==> src/rtl/pico_tx_master.sv <==
// PICO write serializer: address byte + N data bytes, MSB-first, then idle gap.
// Optional start screening with `PICO_TX_ADDR_CHECK_EN.
module pico_tx_master #(
  parameter int CLK_DIV    = 2,
  parameter int GAP_CYCLES = 10
) (
  input  logic       iclk,
  input  logic       rst,
  input  logic       start,
  input  logic [7:0] addr,
  input  logic [7:0] len,
  input  logic [7:0] wdata,
  input  logic       wdata_valid,
  output logic       wdata_ready,
  output logic       sclk_out,
  output logic       sdo,
  output logic       busy,
  output logic       done,
  output logic       err
);

  localparam logic [1:0] S_IDLE = 2'd0;
  localparam logic [1:0] S_LOW  = 2'd1;
  localparam logic [1:0] S_HIGH = 2'd2;
  localparam logic [1:0] S_GAP  = 2'd3;

  localparam int CMAX = (CLK_DIV > GAP_CYCLES) ? CLK_DIV : GAP_CYCLES;
  localparam int CW   = $clog2(CMAX + 1);

  localparam logic [CW-1:0] DIV_LAST = CW'(CLK_DIV - 1);
  localparam logic [CW-1:0] GAP_LAST = CW'(GAP_CYCLES - 1);
  localparam logic [CW-1:0] GAP_PRE  = CW'(GAP_CYCLES - 2);

  logic [1:0]    state;
  logic [CW-1:0] cnt;
  logic [2:0]    bitcnt;
  logic [7:0]    shreg;
  logic [7:0]    remaining;
  logic [7:0]    buf_q;
  logic          buf_full;
  logic          aborted;
  logic          done_q;
  logic          err_q;
  logic          run;
  logic          hs;
  logic          phase_end;
  logic          reject;

`ifdef PICO_TX_ADDR_CHECK_EN
  // addr 0 means "no pointer"; wrapping past 0xFF would turn data into an address
  assign reject = (addr == 8'd0) ||
                  (({1'b0, addr} + {1'b0, len}) > 9'd256);
`else
  assign reject = 1'b0;
`endif

  assign run         = (state == S_LOW) || (state == S_HIGH);
  assign wdata_ready = run && !buf_full && (remaining != 8'd0);
  assign hs          = wdata_valid && wdata_ready;
  assign phase_end   = (cnt == DIV_LAST);

  assign sclk_out = (state == S_HIGH);
  assign sdo      = run & shreg[7];
  assign busy     = (state != S_IDLE);
  assign done     = done_q;
  assign err      = err_q;

  always_ff @(posedge iclk) begin
    if (rst) begin
      state     <= S_IDLE;
      cnt       <= '0;
      bitcnt    <= 3'd0;
      shreg     <= 8'd0;
      remaining <= 8'd0;
      buf_q     <= 8'd0;
      buf_full  <= 1'b0;
      aborted   <= 1'b0;
      done_q    <= 1'b0;
      err_q     <= 1'b0;
    end else begin
      done_q <= 1'b0;
      err_q  <= 1'b0;
      if (hs) begin
        buf_q    <= wdata;
        buf_full <= 1'b1;
      end
      case (state)
        S_IDLE: begin
          if (start) begin
            if (reject) begin
              err_q <= 1'b1;
            end else begin
              shreg     <= addr;
              remaining <= len;
              bitcnt    <= 3'd7;
              cnt       <= '0;
              aborted   <= 1'b0;
              buf_full  <= 1'b0;
              state     <= S_LOW;
            end
          end
        end
        S_LOW: begin
          if (phase_end) begin
            cnt   <= '0;
            state <= S_HIGH;
          end else begin
            cnt <= cnt + 1'b1;
          end
        end
        S_HIGH: begin
          if (!phase_end) begin
            cnt <= cnt + 1'b1;
          end else begin
            cnt <= '0;
            if (bitcnt != 3'd0) begin
              shreg  <= {shreg[6:0], 1'b0};
              bitcnt <= bitcnt - 1'b1;
              state  <= S_LOW;
            end else if (remaining == 8'd0) begin
              state <= S_GAP;
            end else if (buf_full) begin
              shreg     <= buf_q;
              buf_full  <= 1'b0;
              remaining <= remaining - 1'b1;
              bitcnt    <= 3'd7;
              state     <= S_LOW;
            end else begin
              // underrun: bytes already sent stay written, close early
              err_q    <= 1'b1;
              aborted  <= 1'b1;
              buf_full <= 1'b0;
              state    <= S_GAP;
            end
          end
        end
        S_GAP: begin
          buf_full <= 1'b0;
          if ((cnt == GAP_PRE) && !aborted)
            done_q <= 1'b1;
          if (cnt == GAP_LAST) begin
            cnt   <= '0;
            state <= S_IDLE;
          end else begin
            cnt <= cnt + 1'b1;
          end
        end
        default: state <= S_IDLE;
      endcase
    end
  end

endmodule

==> config.mk <==
export PLATFORM = asap7
export DESIGN_NAME = pico_tx_master
export DESIGN_NICKNAME = d
export VERILOG_FILES = /design/src/rtl/pico_tx_master.sv
export SDC_FILE = /design/constraint.sdc
export NUM_CORES = 1
export LEC_CHECK = 0
export BUFFER_PORTS_ARGS = -buffer_cell BUFx2_ASAP7_75t_R
export CORE_UTILIZATION = 62
export CORNER = WC
export CTS_CLUSTER_DIAMETER = 50
export CTS_CLUSTER_SIZE = 30
export DETAILED_ROUTE_END_ITERATION = 8
export GPL_TIMING_DRIVEN = 0
export PLACE_DENSITY_LB_ADDON = 0.12
export SLEW_MARGIN = 20
export SYNTH_ARGS = -nofsm -noshare
export SYNTH_HDL_FRONTEND = slang
export SYNTH_SLANG_ARGS = --single-unit
==> constraint.sdc <==
# times in ps, capacitances in fF
create_clock -name iclk -period 900 [get_ports iclk]
set_input_delay 90 -clock iclk [delete_from_list [all_inputs] [get_ports iclk]]
set_output_delay 90 -clock iclk [all_outputs]
set_load 5 [all_outputs]
==> asap7_excerpts/config.mk <==
# Some lines of asap7/config.mk
# A value set with ?= is a default, which the design's own settings replace.
export DONT_USE_CELLS          = *x1p*_ASAP7* *xp*_ASAP7*
export DONT_USE_CELLS          += SDF* ICG*
export IO_PLACER_H             ?= M4
export IO_PLACER_V             ?= M5
export PLACE_DENSITY ?= 0.60
export MIN_ROUTING_LAYER       ?= M2
export MIN_CLK_ROUTING_LAYER   ?= M4
export MAX_ROUTING_LAYER       ?= M7
==> asap7_excerpts/tech.lef <==
# Some lines of asap7/lef/asap7_tech_1x_201209.lef
LAYER M1
  TYPE ROUTING ;
  DIRECTION VERTICAL ;
  PITCH 0.036 ;
  WIDTH 0.018 ;
END M1
LAYER M2
  TYPE ROUTING ;
  DIRECTION HORIZONTAL ;
  WIDTH 0.018 ;
  PITCH 0.045 0.036 ;
END M2
LAYER M3
  TYPE ROUTING ;
  DIRECTION VERTICAL ;
  PITCH 0.036 ;
  WIDTH 0.018 ;
END M3
LAYER M4
  TYPE ROUTING ;
  DIRECTION HORIZONTAL ;
  PITCH 0.048 ;
  WIDTH 0.024 ;
END M4
LAYER M5
  TYPE ROUTING ;
  DIRECTION VERTICAL ;
  PITCH 0.048 ;
  WIDTH 0.024 ;
END M5
LAYER M6
  TYPE ROUTING ;
  DIRECTION HORIZONTAL ;
  PITCH 0.064 ;
  WIDTH 0.032 ;
END M6
LAYER M7
  TYPE ROUTING ;
  DIRECTION VERTICAL ;
  PITCH 0.064 ;
  WIDTH 0.032 ;
  TYPE ROUTING ;
  DIRECTION VERTICAL ;
END M7
# Some lines of asap7/lef/asap7sc7p5t_28_R_1x_220121a.lef
SITE asap7sc7p5t
  CLASS CORE ;
  SIZE 0.054 BY 0.270 ;
END asap7sc7p5t
==> asap7_excerpts/setRC.tcl <==
# Some lines of asap7/setRC.tcl
# kohm/um and fF/um, for estimates until the routed wires are extracted.
set_layer_rc -layer M2 -resistance 4.62311E-02 -capacitance 1.84542E-01
set_layer_rc -layer M3 -resistance 3.63251E-02 -capacitance 1.53955E-01
set_layer_rc -layer M4 -resistance 2.03083E-02 -capacitance 1.89434E-01
set_layer_rc -layer M5 -resistance 1.93005E-02 -capacitance 1.71593E-01
set_layer_rc -layer M6 -resistance 1.18619E-02 -capacitance 1.76146E-01
set_layer_rc -layer M7 -resistance 1.25311E-02 -capacitance 1.47030E-01
set_wire_rc -signal -resistance 3.23151E-02 -capacitance 1.73323E-01
set_wire_rc -clock -resistance 5.13971E-02 -capacitance 1.44549E-01
==> asap7_excerpts/cells.lib <==
/* Excerpt of the cell library that the flow read, with its values unchanged. It holds, for a
   selection of cell families, the type with the most total area after synthesis of run 1. Some
   cells of the worst setup path after layout of run 1 are included. Some of that path's arcs have
   their delay table, in full. Further tables are examples, with their first few index points only.
   All files have the units and conditions of the first. Everything else is left out. */
/* asap7/lib/NLDM/asap7sc7p5t_INVBUF_RVT_SS_nldm_220122.lib.gz */
library (asap7sc7p5t_INVBUF_RVT_SS_nldm_211120) {
  delay_model : table_lookup;
  capacitive_load_unit (1,ff);
  leakage_power_unit : "1pW";
  time_unit : "1ps";
  voltage_unit : "1V";
  nom_temperature : 100;
  nom_voltage : 0.63;
  operating_conditions (PVT_0P63V_100C) {
    process : 1;
    temperature : 100;
    voltage : 0.63;
  }
  lu_table_template (delay_template_7x7_x1) {
    variable_1 : input_net_transition;
    variable_2 : total_output_net_capacitance;
  }
  cell (BUFx4f_ASAP7_75t_R) {
    area : 0.11664;
    pin (Y) {
      direction : output;
      function : "A";
      timing () {
        related_pin : "A";
        timing_sense : positive_unate;
        timing_type : combinational;
        cell_rise (delay_template_7x7_x1) {
          index_1 ("5, 10, 20, 40, 80, 160, 320");
          index_2 ("2.88, 5.76, 11.52, 23.04, 46.08, 92.16, 184.32");
          values ( \
            "23.232, 28.4829, 38.1523, 56.8489, 93.9605, 167.982, 315.977", \
            "24.9774, 30.2299, 39.8975, 58.6257, 95.7434, 169.793, 317.769", \
            "28.7591, 34.0013, 43.5841, 62.3185, 99.4635, 173.523, 321.518", \
            "35.4443, 40.6857, 50.2583, 69.0199, 106.166, 180.227, 328.227", \
            "44.9828, 50.3963, 60.1132, 78.9645, 116.058, 190.084, 338.048", \
            "58.4166, 64.1339, 74.0234, 92.7523, 129.96, 203.861, 351.877", \
            "76.5729, 82.9155, 93.1392, 111.833, 148.79, 222.927, 371.324" \
          );
        }
      }
    }
    pin (A) {
      direction : input;
      capacitance : 0.948612;
    }
  }
  cell (INVx1_ASAP7_75t_R) {
    area : 0.04374;
    pin (Y) {
      direction : output;
      function : "!A";
      timing () {
        related_pin : "A";
        timing_sense : negative_unate;
        timing_type : combinational;
        cell_fall (delay_template_7x7_x1) {
          index_1 ("5, 10, 20, 40, 80, 160, 320");
          index_2 ("0.72, 1.44, 2.88, 5.76, 11.52, 23.04, 46.08");
          values ( \
            "8.10077, 11.6397, 18.61, 32.5206, 60.4052, 116.053, 227.272", \
            "10.0385, 13.475, 20.5114, 34.4091, 62.2385, 117.783, 229.035", \
            "13.3213, 17.2632, 24.2587, 38.2193, 66.037, 121.527, 232.688", \
            "17.9629, 23.5335, 31.9242, 45.8725, 73.6283, 129.002, 240.03", \
            "24.2246, 32.2549, 44.0278, 61.344, 89.3587, 144.255, 254.776", \
            "32.7812, 43.8698, 60.0924, 84.6722, 119.795, 176.055, 286.655", \
            "43.8774, 59.4999, 82.2933, 116.631, 166.354, 236.966, 349.355" \
          );
        }
      }
    }
    pin (A) {
      direction : input;
      capacitance : 0.578766;
    }
  }
}
/* asap7/lib/NLDM/asap7sc7p5t_OA_RVT_SS_nldm_211120.lib.gz */
library (asap7sc7p5t_OA_RVT_SS_nldm_211120) {
  cell (OA211x2_ASAP7_75t_R) {
    area : 0.11664;
    leakage_power () {
      value : 2244.72;
    }
    pin (Y) {
      direction : output;
      function : "(A1 * B * C) + (A2 * B * C)";
    }
    pin (A1) {
      direction : input;
      capacitance : 0.452518;
    }
    pin (A2) {
      direction : input;
      capacitance : 0.481403;
    }
    pin (B) {
      direction : input;
      capacitance : 0.364942;
    }
    pin (C) {
      direction : input;
      capacitance : 0.375156;
    }
  }
}
/* asap7/lib/NLDM/asap7sc7p5t_SEQ_RVT_SS_nldm_220123.lib */
library (asap7sc7p5t_SEQ_RVT_SS_nldm_220123) {
  power_lut_template (passive_power_template_7x1) {
    variable_1 : input_transition_time;
  }
  cell (DFFHQNx1_ASAP7_75t_R) {
    area : 0.2916;
    leakage_power () {
      value : 3148.24;
    }
    pin (QN) {
      direction : output;
      function : "IQN";
    }
    pin (CLK) {
      direction : input;
      capacitance : 0.446638;
      internal_power () {
        when : "(!D * !QN)";
        fall_power (passive_power_template_7x1) {
          index_1 ("5, 10, 20");
          values ( \
            "0.451302, 0.449199, 0.445102" \
          );
        }
      }
    }
    pin (D) {
      direction : input;
      capacitance : 0.524726;
    }
    ff (IQN,IQNN) {
      clocked_on : "CLK";
      next_state : "!D";
    }
  }
}
/* asap7/lib/NLDM/asap7sc7p5t_SIMPLE_RVT_SS_nldm_211120.lib.gz */
library (asap7sc7p5t_SIMPLE_RVT_SS_nldm_211120) {
  cell (NAND2x1_ASAP7_75t_R) {
    area : 0.08748;
    leakage_power () {
      value : 1019.9;
    }
    pin (Y) {
      direction : output;
      function : "(!A) + (!B)";
    }
    pin (A) {
      direction : input;
      capacitance : 0.924899;
    }
    pin (B) {
      direction : input;
      capacitance : 0.924444;
    }
  }
}
== Yosys cells after proc, flatten, opt, wreduce, memory -nomap -nowiden ==
Index checks and enable logic that the tools add are counted.
Word-level totals
  output and inout port bits: 6
  register bits: 37
  input bits: 28
  word-level logic and storage cells: 97
Operators by class
  equal/unequal tests: 16
  reductions and logical operators: 20
  bitwise logic cells: 4
  mux-type cells: 44
  add/subtract/negate cells: 3
Operators by type and width (number)
  8-bit two-way mux: 10
  8-bit case mux with 2 select lines: 2
  3-bit two-way mux: 5
  2-bit two-way mux: 7
  1-bit two-way mux: 12
  4-bit two-way mux: 3
  2-bit != test, second input constant: 6
  4-bit case mux with 3 select lines: 1
  6-bit AND reduction: 2
  4-bit equality test, second input constant: 2
  8-bit zero test: 1
  2-bit case mux with 4 select lines: 1
  8-bit nonzero test: 1
  8-bit by 1-bit subtractor with 8-bit output, second input constant: 1
  3-bit case mux with 2 select lines: 1
  5-bit AND reduction: 1
  5-bit OR reduction: 1
  4-bit by 1-bit adder with 4-bit output, second input constant: 1
  2-bit equality test, second input constant: 2
  4-bit by 1-bit equality test with 1-bit output, second input constant: 1
  1-bit logical AND: 4
  2-bit by 1-bit != test with 1-bit output, second input constant: 2
  4-bit AND reduction: 1
  2-bit nonzero test: 2
  13 further kinds: 17

== Depth between registers and ports, before layout ==
Gate-level depths: netlist of run 1.
  depth after elaboration: 10
  gate-level depth with buffers: 10
  depth with buffers taken out: 6

== Worst setup path after synthesis of run 1 ==
No wires, ideal clock.
  path kind: reg2reg
  from: reg state[0]
  to: reg remaining[5]
  cell stages (with the launch flop): 10
  data required time: 872.4 ps
  buffers on the path: 4
  clock period less this slack: 451.3 ps
  slack: 448.7 ps
  arrival: 423.8 ps
  setup time: 27.6 ps
  cell sequence: DFFHQNx1 > BUFx12f > INVx5 > OR5x1 > AO221x2 > BUFx6f > BUFx6f > NAND2x1 > OA211x2 > BUFx2
On the way
  longest elaborated chain between the ends: 3
  elaborated cells on any way between the ends: 10
  those cells by class: 6 x eq/ne; 1 x mux; 3 x reduce/logical
Ends and longest elaborated chain
  start: declaration: line 34  | logic [1:0] state;
  start signal: assignment: line 70  | state <= S_IDLE;
  start signal: assignment: line 99  | state <= S_LOW;
  start signal: assignment: line 106  | state <= S_HIGH;
  2-bit equality test or 2-bit zero test (tied branches): line 87  | case (state)
  2-bit != test (no line) (tied with other cells)
  6-bit AND reduction (no line)
  end signal: assignment: line 94  | remaining <= len;
  end signal: assignment: line 125  | remaining <= remaining - 1'b1;
  end: declaration: line 38  | logic [7:0] remaining;
Several ways; a longest one is shown, not always the timed one.
A chain may end at the register's enable or synchronous reset.

== Worst setup path after layout of run 1 ==
  from: reg state[1]
  to: out sclk_out
On the way
  longest elaborated chain between the ends: 1
Ends and longest elaborated chain
  2-bit equality test: line 62  | assign sclk_out = (state == S_HIGH);
  end: declaration: line 15  | output logic sclk_out,
No other way between the ends.

== Cells and area after synthesis of run 1, for the excerpt's cell types ==
Instances and area
  DFFHQNx1: number 37, total area 10.789 sq um
  OA211x2: number 25, total area 2.916 sq um
  NAND2x1: number 22, total area 1.925 sq um
  INVx1: number 30, total area 1.312 sq um
  BUFx4f: number 1, total area 0.117 sq um
  other types (31): number 141, total area 14.813 sq um
  all cells: number 256, total area 31.872 sq um

== Slew, load and delay along the final worst setup path of run 1 ==
Loads are pin plus wire capacitance. Wire resistance can move a delay away from a plain table lookup.
Launch
  path kind: reg2out
  clock arrival at the launching flip-flop: 79.7 ps
Arcs
  DFFHQNx1: arc CLK->QN, transitions rise->rise, input wire delay 0.0 ps, slew at the input 52.4 ps, fanout 1, load capacitance 0.97 fF, arc delay 87.0 ps, output arrival 166.7 ps
  BUFx4f: arc A->Y, transitions rise->rise, input wire delay 0.0 ps, slew at the input 31.3 ps, fanout 10, load capacitance 8.39 fF, arc delay 41.7 ps, output arrival 208.4 ps
  INVx2: arc A->Y, transitions rise->fall, input wire delay 0.5 ps, slew at the input 37.2 ps, fanout 4, load capacitance 3.04 fF, arc delay 22.3 ps, output arrival 231.2 ps
  NAND2x1: arc A->Y, transitions fall->rise, input wire delay 0.3 ps, slew at the input 24.0 ps, fanout 9, load capacitance 6.28 fF, arc delay 57.5 ps, output arrival 289.1 ps
  INVx1: arc A->Y, transitions rise->fall, input wire delay 0.6 ps, slew at the input 103.1 ps, fanout 4, load capacitance 2.48 fF, arc delay 45.0 ps, output arrival 334.6 ps
  BUFx2: arc A->Y, transitions fall->fall, input wire delay 0.2 ps, slew at the input 49.8 ps, fanout 10, load capacitance 7.68 fF, arc delay 59.6 ps, output arrival 394.3 ps
  BUFx2: arc A->Y, transitions fall->fall, input wire delay 1.7 ps, slew at the input 48.2 ps, fanout 1, load capacitance 5.12 fF, arc delay 52.9 ps, output arrival 448.9 ps
End of the path
  arrival: 449.4 ps
  data required time: 810.0 ps
  slack: 360.6 ps

==> reports/results.tsv, run 1 <==
stage	metric	value	unit
route	wl	564	um
worst_setup_path	crit_path_end_kind	output port	
sta	final.min_clock_period	539	ps
pwr	p_per_area	3910	nW/um2
worst_setup_path	critPathRequiredTime	810	ps
final_layout	num_antenna_cells	0	
floorplan	start_util	0.637	
worst_setup_path	critPathMaxFanout	10	
yosys	async_flop_share	0	
placement	gp_congestion	0.512	
sta	period_share	0.599	
sta	setup_viol	0	
sta	fmax	1.85	GHz
clock_network	cts_num_sinks	37	
sta	fin_skew	9.59	ps
route	drcViolationCount	0	
sta	report.final.slew_viol_count	0	
sta	rsz0062_at_grt	false	
clock_network	hold_buffers	0	
sta	max-slew-margin-rel	0.652	
route	first_pass_iters	4	
worst_setup_path	r2r_setup_slack	398	ps
final_layout	nets	323	
global_route	grt_pass1_vias	2222	
worst_setup_path	worstSetupEndpoint	sclk_out	
worst_setup_path	start_kind	flop	
yosys	ys_ff_latch	37	
final_layout	drive_gt1_frac	0.493	
floorplan	die_h	9.17	um
status	status	finished, final reports clean	
route	drt_iter0_drc	52	
floorplan	io-pin-count	34	
yosys	ys_seq_area_frac	0.339	
yosys	synthCells	256	
yosys	ys.warnings.count	1	
clock_network	htreeDepth	2	
floorplan	coreArea	50.0	um2
floorplan	dieArea	84.1	um2
worst_setup_path	worstSetupPathType	reg2out	
clock_network	clk_latency	81	ps
worst_setup_path	rr_worst_depth	8	
pwr	combPwrFrac	0.467	
clock_network	cts.clk_slew.worst_paths	52	ps
yosys	yosys.area.top_type_share	0.339	
worst_setup_path	path_delay_family	buffers and inverters	
worst_setup_path	cp_common_cell	BUFx2	
worst_setup_path	worstSetupStartpoint	state[1]	
yosys	synthesis.area	31.9	um2
worst_setup_path	arrival	449	ps
pwr	ir_drop	0.000807	V
yosys	ys_top_cells_by_area	DFFHQNx1, OA211x2, NAND2x1	
pwr	power_frac_clock	0.140	
floorplan	num_rows	26	
clock_network	cts_root_buf	BUFx2	
pwr	cellInternalPower	0.0000933	W
worst_setup_path	r2r-start	bitcnt[0]	
final_layout	stdcell_count	348	
route	wl_m2	211	um
final_layout	register_area	10.8	um2
clock_network	cts_setup_buffers	0	
placement	dpl_worst_slack	418	ps
yosys	synth_top_area_cell	DFFHQNx1	
route	dr_wl_m4	64	um
clock_network	cts_tree	done	
global_route	grt_usage	0.0849	
worst_setup_path	crit_cells	6	
floorplan	dieWidth	9.17	um
worst_setup_path	reg2reg_to	remaining[5]	
global_route	grt_pass1_wl	932	um
worst_setup_path	crit_buf_inv	5	
sta	tightest_slew	111	ps
route	wl_m3	266	um
pwr	p_leak	447	nW
worst_setup_path	worst_path_max_delay_cell	DFFHQNx1	
worst_setup_path	max_stage_delay	87	ps
hold_path	hold_path.class	in2reg	
pwr	p_sw	0.0000484	W
route	wl_per_cell	1.62	um
run	maxCapViolations	0	
placement	hpwlAfterDp	428	um
pwr	pwr-share-seq	0.392	
clock_network	cts-resized-gates	0	
final_layout	syn_to_final_growth	14.0	%
worst_setup_path	worstPathCellList	BUFx4f > INVx2 > NAND2x1 > INVx1 > BUFx2 > BUFx2	
route	drtAntennaViolNets	0	
global_route	grt_overflow	0	
final_layout	multi_input_area	15.9	um2
yosys	synth_cell_types	36	
route	highest_layer	M5	
yosys	synth_flop_cell	DFFHQNx1	
sta	setup_ws	361	ps
final_layout	nFillCells	292	
global_route	grt_start_max_net_pins	12	
pwr	p_sw_frac	0.340	
yosys	synth_fp_nets	284	
sta	fin_setup_tns	0	ps
hold_path	holdPathStages	2	
clock_network	clock_path_buffers	2	
placement	portBuffers	32	
placement	placed_cells	340	
yosys	postSynthAreaPerCell	0.125	um2
route	dr_total_vias	2307	
route	routed_via_density	6.63	
sta	final_hold_viol_count	0	
clock_network	numCtsBuffers	5	
[state kept, by name, indices dropped and copies added (netlist names)]
signal,flops
buf_q,8
cnt,4
shreg,8
aborted,1
bitcnt,3
remaining,8
err,1
done,1
state,2
buf_full,1
[layout by cell type (no fill, tap or decap), types with 2 or more instances in the layout]
cell type / Yosys / routed
BUFx2: 26 / 64
DFFHQNx1: 37 / 37
INVx1: 30 / 30
OA211x2: 25 / 25
NAND2x1: 22 / 22
AO21x1: 14 / 14
OA21x2: 11 / 11
AND3x1: 10 / 10
BUFx3: 8 / 8
NOR2x1: 7 / 7
AO222x2: 7 / 7
OR2x2: 6 / 6
OR3x1: 6 / 6
XNOR2x2: 5 / 5
BUFx6f: 5 / 5
AND2x2: 4 / 4
AND4x1: 4 / 4
AND5x1: 3 / 3
AOI21x1: 3 / 3
BUFx4f: 1 / 2
OAI21x1: 2 / 2
AO221x1: 2 / 2
AOI211x1: 2 / 2
AOI221x1: 2 / 2
OR4x1: 2 / 2
OR2x4: 2 / 2
[area by class of cell]
cell class              instances  area share
plain buffers                  41       0.102
repair buffers                 32      0.0642
well taps                      52      0.0417
clock inverters                 1     0.00201
clock buffers                   7      0.0152
multi-input cells             146       0.438
flip-flops and latches         37       0.297
inverters                      32      0.0405
[metrics by stage]
step           instance area [um2]  total power, W  hold WS, ps   util
2_1_floorplan                 31.9        0.000115         79.8      -
3_3_place_gp                  35.7        0.000123         84.8  0.714
3_5_place_dp                  35.7        0.000123         83.6  0.714
4_1_cts                       36.3        0.000142         32.6  0.726
5_1_grt                       36.3        0.000147         29.9  0.726
6_report                      36.3        0.000142         33.5  0.726
[logic make-up after synthesis]
logic type,count (synthesis),share of synthesized area
AOI/OAI and AO/OA,71,0.268
buffers and inverters,73,0.162
DFF,37,0.339
and+or+nand+nor,69,0.201
xor gates and xnor gates,6,0.0302
[per-layer routing]
metal  vias up  global-route usage
M7           -                   0
M6           0                   0
M5           0              0.0320
M4          28              0.0330
M3         154               0.169
M2        1178               0.180
M1         947                   -
[power groups by stage]
stage | clock [W] | sequential [W] | combinational (W)
4_1_cts | 0.0000199 | 0.0000557 | 0.0000663
3_3_place_gp | 0 | 0.0000574 | 0.0000653
5_1_grt | 0.0000210 | 0.0000562 | 0.0000693
3_5_place_dp | 0 | 0.0000574 | 0.0000660
2_1_floorplan | 0 | 0.0000568 | 0.0000580
6_report | 0.0000200 | 0.0000557 | 0.0000664
[cells in the mapped netlist, drive strengths merged (2+ instances only)]
master  instances
AND2            4
AND3           10
AND4            5
AND5            3
AO21           14
AO221           3
AO222           7
AOI21           3
AOI211          2
AOI221          2
BUF            41
DFFHQN         37
INV            32
NAND2          22
NOR2            7
OA21           11
OA211          25
OAI21           2
OR2             8
OR3             6
OR4             2
XNOR2           5
[worst min-delay path by stage]
stage / startpoint / endpoint / slack, ps
CTS: rst / cnt[2] / 33
detailed placement: bitcnt[2] / bitcnt[2] / 84
global placement: bitcnt[2] / bitcnt[2] / 85
finish: rst / cnt[2] / 33
global route: rst / bitcnt[1] / 30
floorplan: bitcnt[2] / bitcnt[2] / 80
Note: power is estimated with default switching activity, not from simulation.
==> run 2, diff against run 1 <==
--- a/config.mk
+++ b/config.mk
@@ -5,8 +5,9 @@
 export SDC_FILE = /design/constraint.sdc
 export NUM_CORES = 1
 export LEC_CHECK = 0
+export ABC_AREA = 1
 export BUFFER_PORTS_ARGS = -buffer_cell BUFx2_ASAP7_75t_R
-export CORE_UTILIZATION = 62
+export CORE_UTILIZATION = 53
 export CORNER = WC
 export CTS_CLUSTER_DIAMETER = 50
 export CTS_CLUSTER_SIZE = 30
==> constraint.sdc (replaced) <==
# times in ps, capacitances in fF
create_clock -name iclk -period 489 [get_ports iclk]
set_input_delay 48.9 -clock iclk [delete_from_list [all_inputs] [get_ports iclk]]
set_output_delay 48.9 -clock iclk [all_outputs]
set_load 5 [all_outputs]
==> reports/results.tsv, run 2 <==
stage	metric	value	unit
route	drtAntennaViolNets	0	
final_layout	drive_gt1_frac	0.367	
final_layout	finalInstanceArea	40.3	um2
floorplan	dieArea	101	um2
hold_path	hold_path.class	in2reg	
yosys	postSynthAreaPerCell	0.125	um2
global_route	grt_start_max_net_pins	12	
final_layout	reg.largest.list	buf_q (8), remaining (8), shreg (8)	
route	wl	567	um
yosys	yosys.area.top_type_share	0.313	
worst_setup_path	critPathMaxFanout	6	
worst_setup_path	worstSetupStartpoint	remaining[0]	
sta	final_hold_viol_count	0	
route	drt_iter0_drc	25	
sta	tightest_slew	120	ps
worst_setup_path	start_kind	flop	
yosys	ys.warnings.count	1	
yosys	synth_cell_types	29	
run	maxCapViolations	0	
yosys	ys_seq_area_frac	0.312	
route	first_pass_iters	4	
floorplan	io-pin-count	34	
pwr	p_leak	454	nW
global_route	grt_usage	0.0778	
pwr	ir_drop	0.00294	V
global_route	grt_pass1_vias	2346	
worst_setup_path	max_stage_delay	106	ps
yosys	synth_fp_nets	305	
final_layout	nFillCells	369	
floorplan	dieWidth	10.1	um
final_layout	fin_util	0.644	
clock_network	clk_latency	79	ps
yosys	ys_ff_latch	37	
clock_network	htreeDepth	2	
yosys	synthCells	277	
status	status	finished, final reports clean	
worst_setup_path	worst_path_max_delay_cell	DFFHQNx1	
yosys	synthesis.area	34.5	um2
route	routed_via_density	5.93	
sta	fin_skew	8.49	ps
global_route	grt_overflow	0	
global_route	grt_pass1_wl	1.01	mm
clock_network	cts_root_buf	BUFx2	
yosys	ys_top_cells_by_area	DFFHQNx1, OAI21x1, AOI21x1	
route	wl_per_cell	1.45	um
sta	final.min_clock_period	472	ps
placement	portBuffers	33	
yosys	synth_flop_cell	DFFHQNx1	
yosys	synth_top_area_cell	DFFHQNx1	
floorplan	num_rows	29	
worst_setup_path	crit_buf_inv	2	
floorplan	coreArea	62.6	um2
route	drcViolationCount	0	
worst_setup_path	arrival	423	ps
sta	setup_viol	0	
clock_network	cts_num_sinks	37	
final_layout	final_common_cell	BUFx2	
sta	fmax	2.12	GHz
floorplan	die_h	10.1	um
sta	report.final.slew_viol_count	0	
final_layout	mostFrequentLayoutCells	BUFx2, INVx1, DFFHQNx1, OAI21x1, AOI21x1	
hold_path	hp-start	addr[3]	
worst_setup_path	crit_path_end_kind	output port	
final_layout	num_antenna_cells	0	
clock_network	clock_path_buffers	2	
floorplan	start_util	0.552	
yosys	synth_common_cells	DFFHQNx1, INVx1, OAI21x1, AOI21x1, NAND2x1	
sta	max-slew-margin-rel	0.626	
placement	hpwlAfterDp	436	um
placement	placed_area	38.6	um2
sta	period_share	0.965	
worst_setup_path	critPathRequiredTime	440	ps
clock_network	numCtsBuffers	5	
yosys	async_flop_share	0	
worst_setup_path	path_delay_family	simple AND/OR/NAND/NOR gates	
final_layout	syn_to_final_growth	16.8	%
final_layout	nets	359	
worst_setup_path	worstPathCellList	NAND2x2 > NOR2x2 > NAND2x2 > AND3x1 > BUFx6f > BUFx2	
placement	gp_congestion	0.520	
worst_setup_path	cp_common_cell	NAND2x2	
clock_network	cts_tree	done	
worst_setup_path	r2r-start	state[0]	
pwr	p_per_area	12500	nW/um2
worst_setup_path	worstSetupPathType	reg2out	
route	dr_total_vias	2311	
clock_network	cts.clk_slew.worst_paths	55	ps
run 2: cell families after synthesis:
group                  count (synthesis)  synth area share
flip-flops                            37             0.312
AND/OR/NAND/NOR                       89             0.264
AO/OA/AOI/OAI                         95             0.308
buffers and inverters                 53             0.102
XOR/XNOR                               3            0.0139
run 2: worst paths after layout:
kind	endpoint	slack (ps)	cells past startpoint
worst min register to register	aborted	78	1
worst min-delay path	shreg[3]	19	4
worst max register to register	remaining[6]	47	9
worst max-delay path	wdata_ready	17	6
run 2: where the power goes:
part           switching, W  internal [W]   total, W  leakage (nW)
registers         0.0000200      0.000127   0.000147           101
clock network     0.0000231     0.0000133  0.0000364          8.60
logic              0.000188      0.000132   0.000320           345
run 2: per-layer routing:
| layer | wire length [um] | GRT usage |
|---|---|---|
| M6 | 0 | 0 |
| M5 | 23 | 0.0270 |
| M4 | 39 | 0.0260 |
| M3 | 258 | 0.149 |
| M7 | 0 | 0 |
| M2 | 246 | 0.177 |
run 2: repair_timing:
action	4_1_cts	5_1_grt
endpoints found under the hold margin	9	1
gates resized for setup	0	1
setup buffers	1	3
pin swaps	0	2
hold buffers	9	1
cloned	0	0
setup endpoints to repair	1	1
run 2: cell type report:
type / count / area (um2) / area share
flip-flops and latches: 37 / 10.8 / 0.268
clock inverters: 1 / 0.0729 / 0.00181
multi-input cells: 187 / 20.3 / 0.503
plain buffers: 13 / 1.71 / 0.0423
well taps: 58 / 1.69 / 0.0419
inverters: 40 / 1.81 / 0.0448
clock buffers: 7 / 0.554 / 0.0137
repair buffers: 47 / 3.43 / 0.0850
run 2: worst register-to-register path, stage delays in order (launching register included):
cell,delay (ps)
DFFHQNx1,99
BUFx12f,38
INVx3,13
NOR2x2,25
INVx2,47
NOR2x2,42
INVx2,44
NAND3x2,64
OAI21x1,28
AOI21x1,19
run 2: metrics by stage:
stage | cells | total power [W] | worst slack, ps | hold WS (ps) | TNS [ps]
CTS | 386 | 0.000500 | 1.72 | 0.601 | 0
floorplan | 277 | 0.000430 | 68.7 | 59.7 | 0
global placement | 368 | 0.000462 | 49.7 | 79.0 | 0
finish | 390 | 0.000503 | 17.3 | 19.4 | 0
detailed placement | 368 | 0.000464 | 51.0 | 78.5 | 0
global route | 390 | 0.000526 | -0.512 | 15.5 | -0.512
